The PDK used here is IHP SG13G2 with a modified .lib file: the timing, capacitance and power values were changed, while the .lef, .gds and wire RC files are unchanged. All results below are for the modified .lib, and differ from what the original PDK gives.

**src/rtl/bitcell_array_responder.sv**
```systemverilog
// Memory-side responder for the bitcell controller's valid/rw request port.
// Holds a DEPTH x WIDTH array of storage words. It accepts one request at a time.
// A write commits WR_LAT cycles after it is accepted. A read is sensed one cycle
// after it is accepted. Each request finishes with a four-phase valid/ack handshake.
module bitcell_array_responder #(
   parameter int WIDTH  = 8,
   parameter int DEPTH  = 4,
   parameter int ADDR_W = 2,
   parameter int WR_LAT = 2
) (
   input  logic              clk,
   input  logic              rst,
   input  logic              valid,
   input  logic              rw,
   input  logic [ADDR_W-1:0] addr,
   input  logic [WIDTH-1:0]  wdata,
   output logic [WIDTH-1:0]  rdata,
   output logic              ack,
   output logic              busy,
   output logic              err
);

   typedef enum logic [1:0] {
      ST_IDLE,
      ST_WRITE,
      ST_READ,
      ST_ACK
   } state_t;

   // One extra bit so that DEPTH == 2**ADDR_W is still representable.
   localparam logic [ADDR_W:0] DEPTH_W  = (ADDR_W+1)'(DEPTH);
   localparam logic [3:0]      CNT_LAST = 4'(WR_LAT - 1);

   state_t            state_reg;
   logic [ADDR_W-1:0] addr_reg;
   logic [WIDTH-1:0]  wdata_reg;
   logic [3:0]        cnt_reg;
   logic [WIDTH-1:0]  mem_reg [DEPTH];

   logic              in_range;
   logic              wr_commit;
   logic [DEPTH-1:0]  word_we;
   logic [WIDTH-1:0]  rd_word;

   assign in_range  = {1'b0, addr_reg} < DEPTH_W;
   assign wr_commit = (state_reg == ST_WRITE) && (cnt_reg == CNT_LAST);

   // There is one write enable per existing word. An out-of-range address
   // therefore matches no word, and nothing is written.
   genvar gi;
   generate
      for (gi = 0; gi < DEPTH; gi++) begin : g_word
         assign word_we[gi] = wr_commit && (addr_reg == ADDR_W'(gi));
      end
   endgenerate

   // Read mux over the existing words. An unmatched address reads as zero.
   always_comb begin
      rd_word = '0;
      for (int i = 0; i < DEPTH; i++) begin
         if (addr_reg == ADDR_W'(i)) rd_word = mem_reg[i];
      end
   end

   // Storage array: cleared by reset, written only on the commit edge.
   always_ff @(posedge clk) begin
      if (rst) begin
         for (int i = 0; i < DEPTH; i++) mem_reg[i] <= '0;
      end else begin
         for (int i = 0; i < DEPTH; i++) begin
            if (word_we[i]) mem_reg[i] <= wdata_reg;
         end
      end
   end

   // Request FSM with registered handshake outputs and read data.
   always_ff @(posedge clk) begin
      if (rst) begin
         state_reg <= ST_IDLE;
         addr_reg  <= '0;
         wdata_reg <= '0;
         cnt_reg   <= '0;
         rdata     <= '0;
         ack       <= 1'b0;
         busy      <= 1'b0;
         err       <= 1'b0;
      end else begin
         case (state_reg)
            ST_IDLE: begin
               if (valid) begin
                  addr_reg  <= addr;
                  wdata_reg <= wdata;
                  cnt_reg   <= '0;
                  busy      <= 1'b1;
                  state_reg <= rw ? ST_WRITE : ST_READ;
               end
            end
            ST_WRITE: begin
               if (cnt_reg == CNT_LAST) begin
                  cnt_reg   <= '0;
                  ack       <= 1'b1;
                  err       <= ~in_range;
                  state_reg <= ST_ACK;
               end else begin
                  cnt_reg <= cnt_reg + 4'd1;
               end
            end
            ST_READ: begin
               rdata     <= in_range ? rd_word : '0;
               ack       <= 1'b1;
               err       <= ~in_range;
               state_reg <= ST_ACK;
            end
            ST_ACK: begin
               // The ack phase ends only when the controller has released valid.
               if (!valid) begin
                  ack       <= 1'b0;
                  err       <= 1'b0;
                  busy      <= 1'b0;
                  state_reg <= ST_IDLE;
               end
            end
            default: state_reg <= ST_IDLE;
         endcase
      end
   end

endmodule

```
**config.mk**
```make
export PLATFORM = ihp-sg13g2
export DESIGN_NAME = bitcell_array_responder
export DESIGN_NICKNAME = d
export VERILOG_FILES = /design/src/rtl/bitcell_array_responder.sv
export SDC_FILE = /design/constraint.sdc
export NUM_CORES = 1
export LEC_CHECK = 0
export ABC_AREA = 1
export BUFFER_PORTS_ARGS = -buffer_cell sg13g2_buf_1
export CORE_AREA = 20 20 133 136
export DETAILED_ROUTE_END_ITERATION = 12
export DIE_AREA = 0 0 153 156
export GPL_ROUTABILITY_DRIVEN = 0
export LIB_FILES = /design/modified/sg13g2_stdcell_typ_1p20V_25C.lib
export REMOVE_ABC_BUFFERS = 1
export SYNTH_ARGS = -nofsm -noshare
export SYNTH_HDL_FRONTEND = slang
export SYNTH_SLANG_ARGS = --single-unit
```
**constraint.sdc**
```tcl
create_clock -name clk -period 0.95 [get_ports clk]
set_input_delay 0.1425 -clock clk [delete_from_list [all_inputs] [get_ports clk]]
set_output_delay 0.1425 -clock clk [all_outputs]
set_load 0.1 [all_outputs]
```
**ihp-sg13g2_excerpts/config.mk**
```make
# Excerpt of ihp-sg13g2/config.mk
# A value set with ?= is a default, which the design's own settings replace.
export DONT_USE_CELLS += \
sg13g2_lgcp_1 \
sg13g2_sighold \
sg13g2_slgcp_1 \
sg13g2_dfrbp_2
export MIN_ROUTING_LAYER    ?= Metal2
export MAX_ROUTING_LAYER    ?= Metal5
```
**ihp-sg13g2_excerpts/tech.lef**
```lef
# Excerpt of ihp-sg13g2/lef/sg13g2_tech.lef
LAYER Metal2
  TYPE ROUTING ;
  DIRECTION VERTICAL ;
  PITCH 0.48 ;
  WIDTH 0.20 ;
END Metal2
LAYER Metal3
  TYPE ROUTING ;
  DIRECTION HORIZONTAL ;
  PITCH 0.42 ;
  WIDTH 0.20 ;
END Metal3
LAYER Metal4
  TYPE ROUTING ;
  DIRECTION VERTICAL ;
  PITCH 0.48 ;
  WIDTH 0.20 ;
END Metal4
LAYER Metal5
  TYPE ROUTING ;
  DIRECTION HORIZONTAL ;
  PITCH 0.42 ;
  WIDTH 0.20 ;
END Metal5
# Excerpt of ihp-sg13g2/lef/sg13g2_stdcell.lef
SITE CoreSite
  CLASS CORE ;
  SIZE 0.48 BY 3.78 ;
END CoreSite
```
**ihp-sg13g2_excerpts/setRC.tcl**
```tcl
# Excerpt of ihp-sg13g2/setRC.tcl
# Resistance in kohm and capacitance in pF, per um of wire. Final timing uses extracted values instead.
set_layer_rc -layer Metal2 -resistance 2.53519E-03 -capacitance 1.69121E-04
set_layer_rc -layer Metal3 -resistance 1.54329E-03 -capacitance 1.82832E-04
set_layer_rc -layer Metal4 -resistance 6.31424E-04 -capacitance 1.66454E-04
set_layer_rc -layer Metal5 -resistance 6.84051E-04 -capacitance 8.57431E-05
set_wire_rc -signal -resistance 2.07259E-03 -capacitance 1.73072E-04
set_wire_rc -clock -resistance 2.48603E-03 -capacitance 1.44812E-04
```
**ihp-sg13g2_excerpts/modified/cells.lib**
```liberty
/* modified .lib (not the original values) */
/* Excerpt of the modified library that the flow read. It holds, for a selection of cell families,
   the type with the most total area after synthesis (run 1). Some cells of the worst setup path
   after layout (run 1) are included. Delay tables are given for some arcs of that path, cut to the
   rows and columns near its slews and loads. The other tables are samples, cut to their first index
   points. Other cells, attributes and tables are omitted. */
/* /design/modified/sg13g2_stdcell_typ_1p20V_25C.lib (modified) */
library (sg13g2_stdcell_typ_1p20V_25C) {
  delay_model : table_lookup;
  capacitive_load_unit (1,pf);
  leakage_power_unit : "1pW";
  time_unit : "1ns";
  voltage_unit : "1V";
  nom_voltage : 1.2;
  power_lut_template (POWER_7x7ds1) {
    variable_1 : input_transition_time;
    variable_2 : total_output_net_capacitance;
  }
  lu_table_template (TIMING_DELAY_7x7ds1) {
    variable_1 : input_net_transition;
    variable_2 : total_output_net_capacitance;
  }
  power_lut_template (passive_POWER_7x1ds1) {
    variable_1 : input_transition_time;
  }
  cell (sg13g2_a21oi_1) {
    area : 9.072;
    cell_leakage_power : 188.887;
    pin (Y) {
      direction : "output";
      function : "!((A1*A2)+B1)";
      timing () {
        related_pin : "A1";
        timing_sense : negative_unate;
        timing_type : combinational;
        cell_rise (TIMING_DELAY_7x7ds1) {
          index_1 ("0.0186, 0.0966, 0.174");
          index_2 ("0.001, 0.0234, 0.039");
          values ( \
            "0.0511321, 0.194786, 0.292922", \
            "0.0791861, 0.230167, 0.328765", \
            "0.0945429, 0.259913, 0.359765" \
          );
        }
      }
      internal_power () {
        related_pin : "B1";
        rise_power (POWER_7x7ds1) {
          index_1 ("0.0186, 0.0966, 0.174");
          index_2 ("0.001, 0.0234, 0.039");
          values ( \
            "0.0025355, 0.00304138, 0.00299471", \
            "0.00246829, 0.00276001, 0.00281431", \
            "0.0026424, 0.00267346, 0.00274074" \
          );
        }
      }
    }
    pin (A1) {
      direction : "input";
      capacitance : 0.00394824;
    }
    pin (A2) {
      direction : "input";
      capacitance : 0.00399483;
    }
    pin (B1) {
      direction : "input";
      capacitance : 0.00377056;
    }
  }
  cell (sg13g2_buf_1) {
    area : 7.2576;
    cell_leakage_power : 141.206;
    pin (X) {
      direction : "output";
      function : "A";
    }
    pin (A) {
      direction : "input";
      capacitance : 0.00226339;
    }
  }
  cell (sg13g2_buf_8) {
    area : 23.5872;
    pin (X) {
      direction : "output";
      function : "A";
      timing () {
        related_pin : "A";
        timing_sense : positive_unate;
        timing_type : combinational;
        cell_rise (TIMING_DELAY_7x7ds1) {
          index_1 ("0.0966, 0.174, 0.3294");
          index_2 ("0.001, 0.1872");
          values ( \
            "0.0758796, 0.135833", \
            "0.0958036, 0.157347", \
            "0.124614, 0.189772" \
          );
        }
      }
    }
    pin (A) {
      direction : "input";
      capacitance : 0.00856578;
    }
  }
  cell (sg13g2_dfrbpq_1) {
    area : 48.9888;
    cell_leakage_power : 1337.55;
    pin (Q) {
      direction : "output";
      function : "IQ";
    }
    pin (CLK) {
      direction : "input";
      capacitance : 0.00285277;
      internal_power () {
        rise_power (passive_POWER_7x1ds1) {
          index_1 ("0.0186, 0.0966, 0.174");
          values ( \
            "0.0146922, 0.0141785, 0.0142136" \
          );
        }
      }
    }
    pin (D) {
      direction : "input";
      capacitance : 0.00146221;
    }
    pin (RESET_B) {
      direction : "input";
      capacitance : 0.00523926;
    }
    ff (IQ,IQN) {
      clear : "RESET_B'";
      clocked_on : "CLK";
      next_state : "D";
    }
  }
  cell (sg13g2_dfrbpq_2) {
    area : 50.8032;
    pin (Q) {
      direction : "output";
      function : "IQ";
      timing () {
        related_pin : "CLK";
        timing_sense : non_unate;
        timing_type : rising_edge;
        cell_rise (TIMING_DELAY_7x7ds1) {
          index_1 ("0.0186, 0.0966");
          index_2 ("0.001, 0.0468");
          values ( \
            "0.219397, 0.313411", \
            "0.268587, 0.362588" \
          );
        }
      }
    }
    pin (CLK) {
      direction : "input";
      capacitance : 0.00286243;
    }
    pin (D) {
      direction : "input";
      capacitance : 0.00146598;
    }
    pin (RESET_B) {
      direction : "input";
      capacitance : 0.00528464;
    }
    ff (IQ,IQN) {
      clear : "RESET_B'";
      clocked_on : "CLK";
      next_state : "D";
    }
  }
  cell (sg13g2_inv_1) {
    area : 5.4432;
    cell_leakage_power : 100.175;
    pin (Y) {
      direction : "output";
      function : "!(A)";
    }
    pin (A) {
      direction : "input";
      capacitance : 0.0031542;
    }
  }
  cell (sg13g2_inv_4) {
    area : 10.8864;
    pin (Y) {
      direction : "output";
      function : "!(A)";
      timing () {
        related_pin : "A";
        timing_sense : negative_unate;
        timing_type : combinational;
        cell_fall (TIMING_DELAY_7x7ds1) {
          index_1 ("0.0186, 0.0966, 0.174");
          index_2 ("0.001, 0.0936, 0.156");
          values ( \
            "0.0198428, 0.0879794, 0.13047", \
            "0.039016, 0.143566, 0.189791", \
            "0.0487194, 0.184985, 0.239568" \
          );
        }
      }
    }
    pin (A) {
      direction : "input";
      capacitance : 0.0123432;
    }
  }
  cell (sg13g2_nand2_1) {
    area : 7.2576;
    cell_leakage_power : 147.055;
    pin (Y) {
      direction : "output";
      function : "!(A*B)";
      timing () {
        related_pin : "A";
        timing_sense : negative_unate;
        timing_type : combinational;
        cell_rise (TIMING_DELAY_7x7ds1) {
          index_1 ("0.0186, 0.0966");
          index_2 ("0.001, 0.0234, 0.039");
          values ( \
            "0.0247626, 0.0946777, 0.141805", \
            "0.0476391, 0.141169, 0.189977" \
          );
        }
        cell_fall (TIMING_DELAY_7x7ds1) {
          index_1 ("0.0186, 0.0966");
          index_2 ("0.001, 0.0234");
          values ( \
            "0.0328627, 0.135315", \
            "0.057695, 0.180503" \
          );
        }
      }
      internal_power () {
        related_pin : "B";
        rise_power (POWER_7x7ds1) {
          index_1 ("0.0186, 0.0966, 0.174");
          index_2 ("0.001, 0.0234, 0.039");
          values ( \
            "0.00224424, 0.00241398, 0.00238558", \
            "0.00206872, 0.00225736, 0.00226334", \
            "0.00220257, 0.00218641, 0.00222911" \
          );
        }
      }
    }
    pin (A) {
      direction : "input";
      capacitance : 0.00366513;
    }
    pin (B) {
      direction : "input";
      capacitance : 0.00378221;
    }
  }
  cell (sg13g2_nor2_2) {
    area : 10.8864;
    pin (Y) {
      direction : "output";
      function : "!(A+B)";
      timing () {
        related_pin : "A";
        timing_sense : negative_unate;
        timing_type : combinational;
        cell_rise (TIMING_DELAY_7x7ds1) {
          index_1 ("0.0186, 0.0966, 0.174");
          index_2 ("0.001, 0.0234");
          values ( \
            "0.0315157, 0.0849624", \
            "0.0501825, 0.109518", \
            "0.0596723, 0.128584" \
          );
        }
      }
    }
    pin (A) {
      direction : "input";
      capacitance : 0.00626759;
    }
    pin (B) {
      direction : "input";
      capacitance : 0.00605267;
    }
  }
  cell (sg13g2_nor2b_1) {
    area : 9.072;
    cell_leakage_power : 238.372;
    pin (Y) {
      direction : "output";
      function : "!(A+!B_N)";
    }
    pin (A) {
      direction : "input";
      capacitance : 0.00315736;
    }
    pin (B_N) {
      direction : "input";
      capacitance : 0.0024472;
    }
  }
  cell (sg13g2_nor4_2) {
    area : 21.7728;
    pin (Y) {
      direction : "output";
      function : "!(A+B+C+D)";
      timing () {
        related_pin : "A";
        timing_sense : negative_unate;
        timing_type : combinational;
        cell_rise (TIMING_DELAY_7x7ds1) {
          index_1 ("0.0186, 0.0966");
          index_2 ("0.001, 0.0468, 0.078");
          values ( \
            "0.0889632, 0.308891, 0.456395", \
            "0.109328, 0.329696, 0.47773" \
          );
        }
      }
    }
    pin (A) {
      direction : "input";
      capacitance : 0.00621959;
    }
    pin (B) {
      direction : "input";
      capacitance : 0.00617453;
    }
    pin (C) {
      direction : "input";
      capacitance : 0.00612582;
    }
    pin (D) {
      direction : "input";
      capacitance : 0.00597669;
    }
  }
  cell (sg13g2_o21ai_1) {
    area : 9.072;
    cell_leakage_power : 222.886;
    pin (Y) {
      direction : "output";
      function : "!((A1+A2)*B1)";
      timing () {
        related_pin : "A1";
        timing_sense : negative_unate;
        timing_type : combinational;
        cell_rise (TIMING_DELAY_7x7ds1) {
          index_1 ("0.0186, 0.0966, 0.174");
          index_2 ("0.001, 0.0234, 0.039");
          values ( \
            "0.0688467, 0.230336, 0.340914", \
            "0.0982087, 0.263713, 0.374582", \
            "0.117301, 0.292278, 0.403553" \
          );
        }
      }
    }
    pin (A1) {
      direction : "input";
      capacitance : 0.00397843;
    }
    pin (A2) {
      direction : "input";
      capacitance : 0.00394191;
    }
    pin (B1) {
      direction : "input";
      capacitance : 0.00378736;
    }
  }
  cell (sg13g2_tiehi) {
    area : 7.2576;
    cell_leakage_power : 109.164;
    pin (L_HI) {
      direction : "output";
      function : "1";
    }
  }
}
```
# results with the modified .lib
==> Word-level counts from Yosys, hierarchy flattened <==
Memories as Yosys holds them, arrays and structs flattened.
Cells that the tools add are included.
{ "word_totals": {"mem_bits_rw": 32, "ff_bits": 27, "romBits": 0, "inputBits": 14, "n_memories": 1, "latch_bits": 0} }
{ "classes": {"n_mux": 37, "bitwise": 4, "reduce_logical": 15, "div_mod_pow": 0, "n_eq_ne": 10, "n_lt_le_gt_ge": 0, "n_mul": 0, "add_sub_neg": 1, "n_shift": 0} }
{ "memory_table": {"columns": ["name", "words", "word_bits", "read_ports", "rd_ports_with_merged_regs", "write_ports", "line", "text"], "rows": [
  ["mem_reg", 4, 8, 4, 0, 4, "38", "logic [WIDTH-1:0] mem_reg [DEPTH];"]
]} }
{ "ops": {"columns": ["cell", "n"], "rows": [
  ["$mux 8", 8],
  ["$mux 1", 18],
  ["$reduce_and 3->1", 3],
  ["$eq 2x2->1 const B", 4],
  ["$mux 2", 4],
  ["$mux 4", 2],
  ["$pmux 2 s4", 1],
  ["$pmux 4 s2", 1],
  ["$pmux 1 s3", 2],
  ["$logic_and 1x1->1", 5],
  ["$add 4x1->4 const B", 1],
  ["$eq 2x1->1 const B", 2],
  ["$eq 4x1->1 const B", 1],
  ["$logic_not 2->1", 2],
  ["$ne 2x2->1 const B", 2],
  ["$or 1x1->1", 4],
  ["$reduce_and 2->1", 2],
  ["$reduce_bool 2->1", 2],
  ["$reduce_bool 3->1", 1],
  ["$ne 2x1->1 const B", 1],
  ["$pmux 1 s2", 1]
]} }

==> Depth between registers and ports, before layout <==
Gate-level depths: netlist (run 1).
{ "depth": {"ltp_word": 7, "mapped_depth": 8} }

==> Worst setup path before layout (run 1) <==
OpenSTA, ideal clock, no wires.
{ "synth_path": {"path_kind": "reg2reg", "start": "reg, netlist name busy", "end": "reg busy", "t_required_ps": 783, "path_stages_with_launch": 5, "path_slack_ps": -115, "t_arrival_ps": 898, "n_path_buf": 0, "setup_ps": 167, "cell_sequence": "dfrbpq_1 inv_1 a21oi_1 inv_1 a21oi_1"} }
{ "synth_rtl": {"columns": ["element", "line", "text"], "rows": [
  ["to (signal assigned)", "85", "busy <= 1'b0;"],
  ["to (signal assigned)", "94", "busy <= 1'b1;"],
  ["to (signal assigned)", "119", "busy <= 1'b0;"],
  ["to (decl)", "19", "output logic busy,"]
]} }

==> Cells and area after synthesis (run 1), for the excerpt's cell types <==
{ "synth_cell_usage": {"columns": ["cell", "n", "total_area_um2"], "rows": [
  ["dfrbpq_1", 58, 2841.4],
  ["nand2_1", 111, 805.6],
  ["a21oi_1", 31, 281.2],
  ["nor2b_1", 28, 254.0],
  ["inv_1", 29, 157.9],
  ["o21ai_1", 12, 108.9],
  ["nor4_2", 4, 87.1],
  ["buf_1", 7, 50.8],
  ["inv_4", 4, 43.5],
  ["nor2_2", 3, 32.7],
  ["tiehi", 1, 7.3],
  ["types not in the excerpt (9)", 51, 428.0],
  ["total", 339, 5098.2]
]} }

==> Slew, load and delay along the final worst setup path (run 1) <==
Extracted parasitics: loads include the wires, and delays are computed at the effective capacitance, not at the whole load.
{ "layout_launch": {"path_kind": "reg2reg", "launch_clock_arrival_ns": 0.2582} }
{ "layout_arcs": {"columns": ["cell", "arc", "edges", "wire_delay_in_ns", "input_slew_ns", "load_cap_pF", "arc_delay_ns"], "rows": [
  ["dfrbpq_2", "CLK to Q", "rise to rise", 0.0000, 0.0227, 0.0245, 0.2702],
  ["inv_4", "A to Y", "rise to fall", 0.0002, 0.0804, 0.0095, 0.0439],
  ["nor2_2", "A to Y", "fall to rise", 0.0000, 0.0286, 0.0169, 0.0722],
  ["inv_4", "A to Y", "rise to fall", 0.0002, 0.0684, 0.0500, 0.0799],
  ["nor4_2", "A to Y", "fall to rise", 0.0004, 0.0651, 0.0103, 0.1459],
  ["buf_8", "A to X", "rise to rise", 0.0001, 0.1159, 0.0526, 0.0973],
  ["nand2_1", "A to Y", "rise to fall", 0.0003, 0.0337, 0.0057, 0.0599],
  ["nand2_1", "A to Y", "fall to rise", 0.0001, 0.0696, 0.0020, 0.0437]
]} }
{ "layout_capture": {"t_arrival_ns": 1.0725, "t_required_ns": 1.0566, "path_slack_ns": -0.0159} }

# results with the modified .lib
==> summary.txt, run 1 <==
Cells and area
  – Util after Layout: 0.5677
  – Largest register FFs: 32
  – Antenna diodes: 0
  – Post-route cell area: between 0.007 and 0.008 mm²
  – Area of the multi-input gates: approximately 0.0022 mm²
  – # fillers: ~700
  – Commonest non-fill, non-tap cell in the layout: nand2_1
  – Nets: just over 500
  – Fraction of layout cells with a size suffix above 1: 0.2620
  – FF/Latch Area: about 0.0029 mm²
  – Area grow syn2layout: 37.69%
  – Final std cells w/o fill: 500
  – Most frequent cells in the layout: nand2_1 (85), tiehi (58), dfrbpq_1 (51)

GRT
  – Vias in the first global route: roughly 2500
  – First-pass GRT wire length: around 14000 µm
  – GRT Total Usage: 0.05437
  – Pin count of the biggest net entering global routing: 17
  – Initial antenna violation count: 0
  – Remaining global-route overflow: 0

Clock tree
  – # H-tree levels: 4
  – Clock buffer depth: 2
  – Sink Count: slightly below 60
  – CTS tree: done
  – Root Driver: buf_4
  – Num CTS Buffers: 17
  – Clock transition at the registers of the reported paths: roughly 0.02 ns
  – Clock latency on the worst-skew pair: between 0.2 and 0.3 ns

Die
  – Starting density of the core: 0.4123
  – TAP cells: 0
  – Chip Width: between 150 and 200 µm
  – Core box area: 0.01237 mm²
  – Boundary Pins: 25
  – Die H: 156 µm
  – Num rows: 29
  – Die area: 0.02387 mm²

Synth
  – Synth Warn #: 1
  – Mapped Area: around 0.0051 mm²
  – Synthesized flop and latch total: 58
  – Unique cell type count in the Yosys netlist: 20
  – Seq/Total Area, Yosys: 0.5573
  – Avg Cell Area, Syn: approximately 15 µm²
  – Cells after Synth: between 300 and 400

Power and ir drop
  – Total chip power: about 8.3 mW
  – Leak: 698.2 nW
  – VDD IR-drop max: roughly 0.017 V
  – Pwr dens: around 1200 mW/mm²

Run status
  – Status: complete, but fails checks
  – Failing checks: max-fanout violations, negative setup slack

Worst setup path
  – CP cell instances: inv_4 -> nor2_2 -> inv_4 -> nor4_2 -> buf_8 -> nand2_1 -> nand2_1
  – Peak fanout along the critical path: 8
  – Arr. time, crit path: ~1.1 ns
  – Critical Path Start Type: flop
  – Required time of the critical path: ~1.1 ns
  – Crit path largest cell delay: 0.27 ns
  – Crit end category: flop
  – Setup CP Type: flop to flop
  – Worst path slowest cell: dfrbpq_2
  – Worst Path Buf+Inv: 3
  – Largest delay share family, worst path: simple AND/OR/NAND/NOR gates

Timing
  – Period minus WS final: roughly 0.97 ns
  – Final Cycle Share: 1.017
  – Clk_skew: roughly 0.0025 ns
  – Slew of the pin with the lowest slew margin: between 0.2 and 0.3 ns
  – RSZ-0062 raised after global routing: true
  – Sum Neg Setup Slack: -0.1230 ns
  – Final setup viols: 16
  – Worst Slack Setup Final: -0.01591 ns
  – Fmax: 1035 MHz
  – Final Max Tran Viols: 0
  – Final Hold Fails: 0
  – Pins over their fanout limit: 1
  – Worst slew margin: 0.8989

Detailed routing
  – Violation count after the first detailed-route iteration: 80
  – TritonRoute pass-1 iters: 4
  – Routed wire per std cell: 17.87 µm
  – Post-route DRC violation count: 0
  – Final WL: 8934 µm
  – Routed vias/inst: a little under 5
  – Detail Route Antenna Nets: 0
  – Via count: roughly 2400

Job
  – Max Cap Viol: 0

Placement
  – Input/output buffers: 23
  – Placed Instance Area: between 0.006 and 0.007 mm²
  – Placed wire-length estimate: between 6000 and 7000 µm
  – DP Cell Count: 472

Worst hold path
  – Hold Path Class: primary input to flop
## metal layers
layer,wire length (µm),up-vias,part of all wire,GRT usage
Metal4,70,0,0.0078,0
Metal5,0,-,0,0
Metal2,4679,1035,0.52,0.1308
Metal1,-,1382,-,-
Metal3,4184,19,0.47,0.09158
## layout make-up
cell class                 instances  area share
clock buffer                      17     0.05583
clock inverter                     6    0.004652
inverter                          34     0.03334
multi-input combinational        237      0.3073
sequential                        58      0.4066
tie                               59     0.06100
timing repair buffer              89      0.1313
## worst register-to-register path, stage by stage, from the launching register on
cell and delay [ns]:
dfrbpq_2 0.27, inv_4 0.04, nor2_2 0.07, inv_4 0.08
nor4_2 0.15, buf_8 0.10, nand2_1 0.06, nand2_1 0.04
## cell usage after synthesis, drive strengths merged
| cell type | count | area [µm²] |
|---|---|---|
| nand2 | 112 | 816.5 |
| dfrbpq | 58 | 2841 |
| inv | 34 | 208.7 |
| a21oi | 31 | 281.2 |
| nor2b | 28 | 254.0 |
| nor2 | 27 | 206.8 |
| nor3 | 12 | 108.9 |
| o21ai | 12 | 108.9 |
| buf | 8 | 59.88 |
| a22oi | 6 | 65.09 |
| nor4 | 4 | 87.09 |
| nand2b | 3 | 27.22 |
| nand3 | 2 | 18.14 |
| tiehi | 1 | 7.258 |
| tielo | 1 | 7.258 |
## path summary, 6_finish.rpt
check / to / startpoint / slack [ns] / depth (start not counted)
worst max-delay path: mem_reg[1][0] / state_reg[0] / -0.02 / 7
worst min-delay path: busy / rst / 0.05 / 2
worst max register to register: mem_reg[1][0] / state_reg[0] / -0.02 / 7
worst min register to register: mem_reg[2][6] / mem_reg[2][6] / 0.37 / 2
## stage by stage
stage          hold slack (ns)  setup WS (ns)
2_1_floorplan           0.2047        -0.2342
3_3_place_gp            0.3149       -0.03226
3_5_place_dp            0.3207       -0.09767
4_1_cts                0.04068       -0.01698
5_1_grt                0.04317       -0.06131
6_report               0.05101       -0.01591
## cells by family after synthesis
family | share of synthesized area
simple gates | 0.2979
flops | 0.5573
compound gates | 0.08928
buf+inv | 0.05267
other cells | 0.002847
## power breakdown
part           internal, mW  switching [mW]
logic                 0.551           0.876
clock network          1.30           0.713
registers              4.76           0.132
total                  6.61            1.72
## repair_timing
item / in CTS / in global routing
pin swaps: 1 / 12
hold buffers: 0 / 0
setup endpoints to repair: 53 / 57
setup buffers: 0 / 6
resized for setup: 15 / 56
Note: power is estimated with default switching activity, not from simulation.
==> run 2, diff against run 1 <==
- CORE_AREA: 20 20 133 136 -> 20 20 179 103
- DIE_AREA: 0 0 153 156 -> 0 0 199 123
# results with the modified .lib
==> run 2 against run 1 <==
  * Setup slack worse by 0.044 ns
  * Clock-buffer cell count unchanged
  * Sequential share of layout area down 3.7 points
  * Non-clock buffer count up 9
  * The run still ends with max-fanout violations, negative setup slack unresolved
  * Via count up 5.9%
  * Largest power group unchanged
  * Sequential power up 0.8%
  * Largest cell class unchanged
  * Clock power up 74%
  * Critical path depth unchanged
  * Die area up 2.6%
  * Global-route usage up 0.88 points
  * Wire length up 29%
==> summary.txt, run 2 (synthesized netlist as in run 1, its figures left out) <==
Run status
  – Status: complete, but fails checks
  – Failing checks: max-fanout violations, negative setup slack

Timing
  – Final Hold Fails: 0 (unchanged)
  – Period minus WS final: 1.010 ns (+0.04428 ns)
  – Clk_skew: 0.005615 ns (+0.003107 ns)
  – Final Cycle Share: 1.063 (+0.04661)
  – Pins over their fanout limit: 1 (unchanged)
  – Slew of the pin with the lowest slew margin: 0.3027 ns (+0.04922 ns)
  – Final setup viols: 38 (+22)
  – Sum Neg Setup Slack: -1.245 ns (-1.122 ns)
  – Final Max Tran Viols: 0 (unchanged)
  – Worst Slack Setup Final: -0.06019 ns (-0.04428 ns)
  – RSZ-0062 raised after global routing: true
  – Fmax: 989.9 MHz (-4.4%)
  – Worst slew margin: 0.8793 (-0.01963)

GRT
  – Initial antenna violation count: 0 (unchanged)
  – Pin count of the biggest net entering global routing: 17 (unchanged)
  – Remaining global-route overflow: 0 (unchanged)
  – GRT Total Usage: 0.06319 (+0.008818)
  – First-pass GRT wire length: 17140 µm (+19%)
  – Vias in the first global route: 2781 (+11%)

Clock tree
  – Num CTS Buffers: 17 (unchanged)
  – Clock latency on the worst-skew pair: 0.23 ns (-0.03 ns)
  – Sink Count: 58 (unchanged)
  – CTS tree: done
  – Clock buffer depth: 2 (unchanged)
  – # H-tree levels: 4 (unchanged)
  – Clock transition at the registers of the reported paths: 0.02 ns (about the same)
  – Root Driver: buf_8

Worst setup path
  – Peak fanout along the critical path: 8 (unchanged)
  – Setup CP Type: flop to flop
  – Required time of the critical path: 1.02 ns (-0.04 ns)
  – Crit path largest cell delay: 0.27 ns (about the same)
  – Critical Path Start Type: flop
  – Crit end category: flop
  – Arr. time, crit path: 1.08 ns (about the same)
  – CP cell instances: buf_2 -> nor2_2 -> inv_2 -> nor4_2 -> buf_8 -> nand2_2 -> nand2_1
  – Worst path slowest cell: dfrbpq_2

Cells and area
  – Util after Layout: 0.6130 (+0.04527)
  – Fraction of layout cells with a size suffix above 1: 0.3635 (+0.1015)
  – Antenna diodes: 0 (unchanged)
  – Final std cells w/o fill: 509 (+1.8%)
  – Most frequent cells in the layout: tiehi (58), nand2_1 (57), nand2_2 (55)
  – Largest register FFs: 32 (unchanged)
  – Commonest non-fill, non-tap cell in the layout: tiehi
  – Area grow syn2layout: 51.17%
  – Nets: 519 (+1.8%)

Detailed routing
  – Post-route DRC violation count: 0 (unchanged)
  – Violation count after the first detailed-route iteration: 140 (+75%)
  – TritonRoute pass-1 iters: 4 (unchanged)
  – Final WL: 11530 µm (+29%)
  – Routed vias/inst: 5.069 (+4.0%)
  – Detail Route Antenna Nets: 0 (unchanged)
  – Routed wire per std cell: 22.66 µm (+27%)
  – Via count: 2580 (+5.9%)

Placement
  – DP Cell Count: 476 (+0.85%)
  – Input/output buffers: 23 (unchanged)
  – Placed wire-length estimate: 8236 µm (+19%)

Die
  – Core box area: 0.01257 mm² (+1.7%)
  – Num rows: 21 (-28%)
  – Die area: 0.02448 mm² (+2.6%)
  – Boundary Pins: 25 (unchanged)
  – Chip Width: 199 µm (+30%)
  – Starting density of the core: 0.4055 (-0.006842)
  – TAP cells: 0 (unchanged)
  – Die H: 123 µm (-21%)

Power and ir drop
  – VDD IR-drop max: 0.04382 V (+150%)
  – Leak: 663.7 nW (-4.9%)
  – Pwr dens: 1303 mW/mm² (+9.8%)

Worst hold path
  – Hold Path Class: primary input to flop

Job
  – Max Cap Viol: 0 (unchanged)
[run 2: worst max-delay path, delay by kind of cell, from the launching register on]
| kind | cells | cell delay [ns] |
|---|---|---|
| buffers and inverters | 3 | 0.26 |
| DFF | 1 | 0.27 |
| and+or+nand+nor | 4 | 0.31 |
[run 2: area by class of cell]
cell class	instances	area (µm²)
Fill cell	661	4866
Sequential cell	58	2852
Multi-Input combinational cell	237	2350
Timing Repair Buffer	98	1058
Clock buffer	17	749.3
Tie cell	59	428.2
Inverter	34	237.7
Clock inverter	6	32.66
[run 2: per-stage QoR]
step / area [µm²] / total power [mW] / setup WS, ns / hold slack [ns]
after floorplan: 5452 / 5.686 / -0.2342 / 0.2047
after global placement: 6292 / 6.158 / -0.1422 / 0.3226
after detailed placement: 6292 / 6.194 / -0.1600 / 0.3323
after CTS: 7263 / 9.824 / -0.01473 / 0.08781
after global routing: 7708 / 10.33 / -0.09101 / 0.1059
final: 7708 / 10.05 / -0.06019 / 0.1065
[run 2: path summary, 6_finish.rpt]
kind | startpoint | slack, ns | cells past startpoint | endpoint
setup / recovery | addr_reg[0] | -0.06 | 7 | mem_reg[0][6]
hold / removal | rst | 0.11 | 2 | state_reg[1]
setup reg to reg | addr_reg[0] | -0.06 | 7 | mem_reg[0][6]
hold reg to reg | mem_reg[0][1] | 0.38 | 2 | mem_reg[0][1]
[run 2: timing repair]
action | 4_1_cts | 5_1_grt
setup endpoints to repair | 53 | 57
hold buffers | 0 | 0
setup buffers | 4 | 14
gates resized for setup | 42 | 91
pin swaps | 8 | 29
gates cloned | 0 | 0
[run 2: report_power, final]
group          total, mW  internal, mW  switching [mW]
sequential          4.93          4.77           0.162
combinational       1.62         0.655           0.961
clock               3.50          2.55           0.948
total               10.0          7.97            2.07
[run 2: routing by layer]
layer   global-route usage  up-vias  wire length, µm
Metal1                   -     1397                -
Metal2              0.1337     1148             5729
Metal3              0.1199       35             5677
Metal4                   0        0              128
Metal5                   0        -                0
==> run 3, diff against run 2 <==
- CTS_BUF_LIST: unset -> sg13g2_buf_8
# results with the modified .lib
==> run 3 against run 2 <==
  * The run still ends with max-fanout violations, negative setup slack unresolved
  * Clock skew fell by 0.0019 ns
  * Worst hold slack improved by 0.061 ns
  * Global-route usage shrank 0.095 points
  * Register-to-register slack improved by 0.02 ns
  * First-iteration DRC count fell by 32%
  * Critical endpoint is now rdata[0]
  * Largest cell class unchanged
  * Highest routed layer unchanged
==> summary.txt, run 3 (synthesized netlist as in run 1, its figures left out) <==
Run status
  – Status: complete, but fails checks
  – Failing checks: max-fanout violations, negative setup slack

Worst setup path
  – Required time of the critical path: 0.98 ns (-0.04 ns)
  – Crit end category: flop
  – Worst path slowest cell: dfrbpq_2
  – Critical Path Start Type: flop
  – Peak fanout along the critical path: 4 (-4)
  – Setup CP Type: flop to flop
  – CP dominant cell by count: nand2_2
  – Crit path largest cell delay: 0.28 ns (about the same)
  – CP cell instances: nand2_2 -> buf_8 -> buf_1 -> buf_2 -> nor2b_2 -> a21oi_2 -> nand2_2 -> nor2_2 -> nor2b_1
  – Arr. time, crit path: 1.02 ns (-0.06 ns)

Power and ir drop
  – VDD IR-drop max: 0.01120 V (-74%)
  – Leak: 686.9 nW (+3.5%)
  – Pwr dens: 1172 mW/mm² (-10%)

Worst hold path
  – Hold Path Class: primary input to flop

GRT
  – Remaining global-route overflow: 0 (unchanged)
  – Initial antenna violation count: 0 (unchanged)
  – Pin count of the biggest net entering global routing: 17 (unchanged)
  – Vias in the first global route: 2764 (-0.61%)
  – GRT Total Usage: 0.06223 (-0.0009537)
  – First-pass GRT wire length: 16930 µm (-1.2%)

Clock tree
  – Root Driver: buf_8
  – CTS tree: done
  – Sink Count: 58 (unchanged)
  – Clock latency on the worst-skew pair: 0.18 ns (-0.05 ns)
  – Num CTS Buffers: 17 (unchanged)
  – Clock buffer depth: 2 (unchanged)
  – # H-tree levels: 4 (unchanged)
  – Clock transition at the registers of the reported paths: 0.02 ns (about the same)

Timing
  – Period minus WS final: 0.9950 ns (-0.01523 ns)
  – Final Hold Fails: 0 (unchanged)
  – Clk_skew: 0.003678 ns (-0.001938 ns)
  – RSZ-0062 raised after global routing: true
  – Final setup viols: 43 (+13%)
  – Slew of the pin with the lowest slew margin: 0.2971 ns (-0.005545 ns)
  – Final Cycle Share: 1.047 (-0.01603)
  – Sum Neg Setup Slack: -1.119 ns (+0.1264 ns)
  – Fmax: 1005 MHz (+1.5%)
  – Pins over their fanout limit: 1 (unchanged)
  – Final Max Tran Viols: 0 (unchanged)
  – Worst Slack Setup Final: -0.04496 ns (+0.01523 ns)
  – Worst slew margin: 0.8815 (+0.002212)

Placement
  – Input/output buffers: 23 (unchanged)
  – Dpl ws: -0.1600 ns (unchanged)
  – Placed wire-length estimate: 8236 µm (unchanged)

Die
  – Num rows: 21 (unchanged)
  – Core box area: 0.01257 mm² (unchanged)
  – Boundary Pins: 25 (unchanged)
  – Chip Width: 199 µm (unchanged)
  – Die H: 123 µm (unchanged)
  – TAP cells: 0 (unchanged)
  – Die area: 0.02448 mm² (unchanged)
  – Starting density of the core: 0.4055 (unchanged)

Job
  – Max Cap Viol: 0 (unchanged)

Detailed routing
  – TritonRoute pass-1 iters: 4 (unchanged)
  – Violation count after the first detailed-route iteration: 95 (-32%)
  – Routed wire per std cell: 21.91 µm (-3.3%)
  – Detail Route Antenna Nets: 0 (unchanged)
  – Post-route DRC violation count: 0 (unchanged)
  – Final WL: 11200 µm (-2.9%)
  – Routed vias/inst: 5.016 (-1.0%)
  – Via count: 2563 (-0.66%)

Cells and area
  – Fraction of layout cells with a size suffix above 1: 0.3386 (-0.02491)
  – Antenna diodes: 0 (unchanged)
  – Commonest non-fill, non-tap cell in the layout: nand2_1
  – Most frequent cells in the layout: nand2_1 (74), tiehi (58), dfrbpq_1 (52)
  – Nets: 521 (+0.39%)
  – Largest register FFs: 32 (unchanged)
  – Area grow syn2layout: 44.66%
-- run 3: changes by cell type in the layout (fill, tap and decap cells not counted), moves of 2 or more --
cell | previous run | this run
a21oi_1 | 24 | 20
a21oi_2 | 7 | 11
buf_1 | 48 | 50
buf_16 | 16 | 1
buf_2 | 28 | 26
buf_8 | 16 | 32
nand2_1 | 57 | 74
nand2_2 | 55 | 38
nor2b_1 | 21 | 19
nor2b_2 | 7 | 9
-- run 3: final cells by class --
cell class	count	area, µm²
fill	699	5198
inverter	34	234.1
clock inverter	6	32.66
multi-input combinational	237	2313
clock buffer	17	401.0
timing repair buffer	100	1114
tie	59	428.2
sequential	58	2852
-- run 3: worst paths after layout --
kind                               startpoint       endpoint  slack, ns  cells after the start
worst max register to register    addr_reg[0]       rdata[0]      -0.04                      9
worst min register to register  mem_reg[1][4]  mem_reg[1][4]       0.38                      2
worst min-delay path                      rst           busy       0.17                      2
worst max-delay path              addr_reg[0]       rdata[0]      -0.04                      9
-- run 3: stage by stage --
| step | cell area (µm²) | total power, mW | hold WS, ns | util | std cells |
|---|---|---|---|---|---|
| floorplan | 5452 | 5.686 | 0.2047 | - | 388 |
| global placement | 6292 | 6.158 | 0.3226 | 0.5004 | 476 |
| detailed placement | 6292 | 6.194 | 0.3323 | 0.5004 | 476 |
| CTS | 7013 | 8.445 | 0.1347 | 0.5577 | 507 |
| global route | 7376 | 8.906 | 0.1593 | 0.5866 | 511 |
| finish | 7376 | 8.646 | 0.1678 | 0.5866 | 511 |
-- run 3: what timing repair did --
action,4_1_cts,5_1_grt
cloned,0,0
pin swaps,11,30
hold buffers,0,0
setup buffers,9,10
setup endpoints to repair,53,57
gates resized for setup,51,71
-- run 3: report_power, final --
group          internal (mW)  switching [mW]
Combinational          0.694           0.963
Sequential              4.76           0.153
Clock                   1.34           0.729
Total                   6.80            1.85
-- run 3: critical path, delay by kind of cell (launching register included) --
family	cells	cell delay, ns
flops	1	0.28
simple gates	5	0.27
buf+inv	3	0.20
compound gates	1	0.10
-- run 3: metal layers --
metal | global-route usage | wire length [µm]
Metal4 | 0 | 166
Metal5 | 0 | 0
Metal3 | 0.1207 | 5667
Metal2 | 0.1283 | 5363
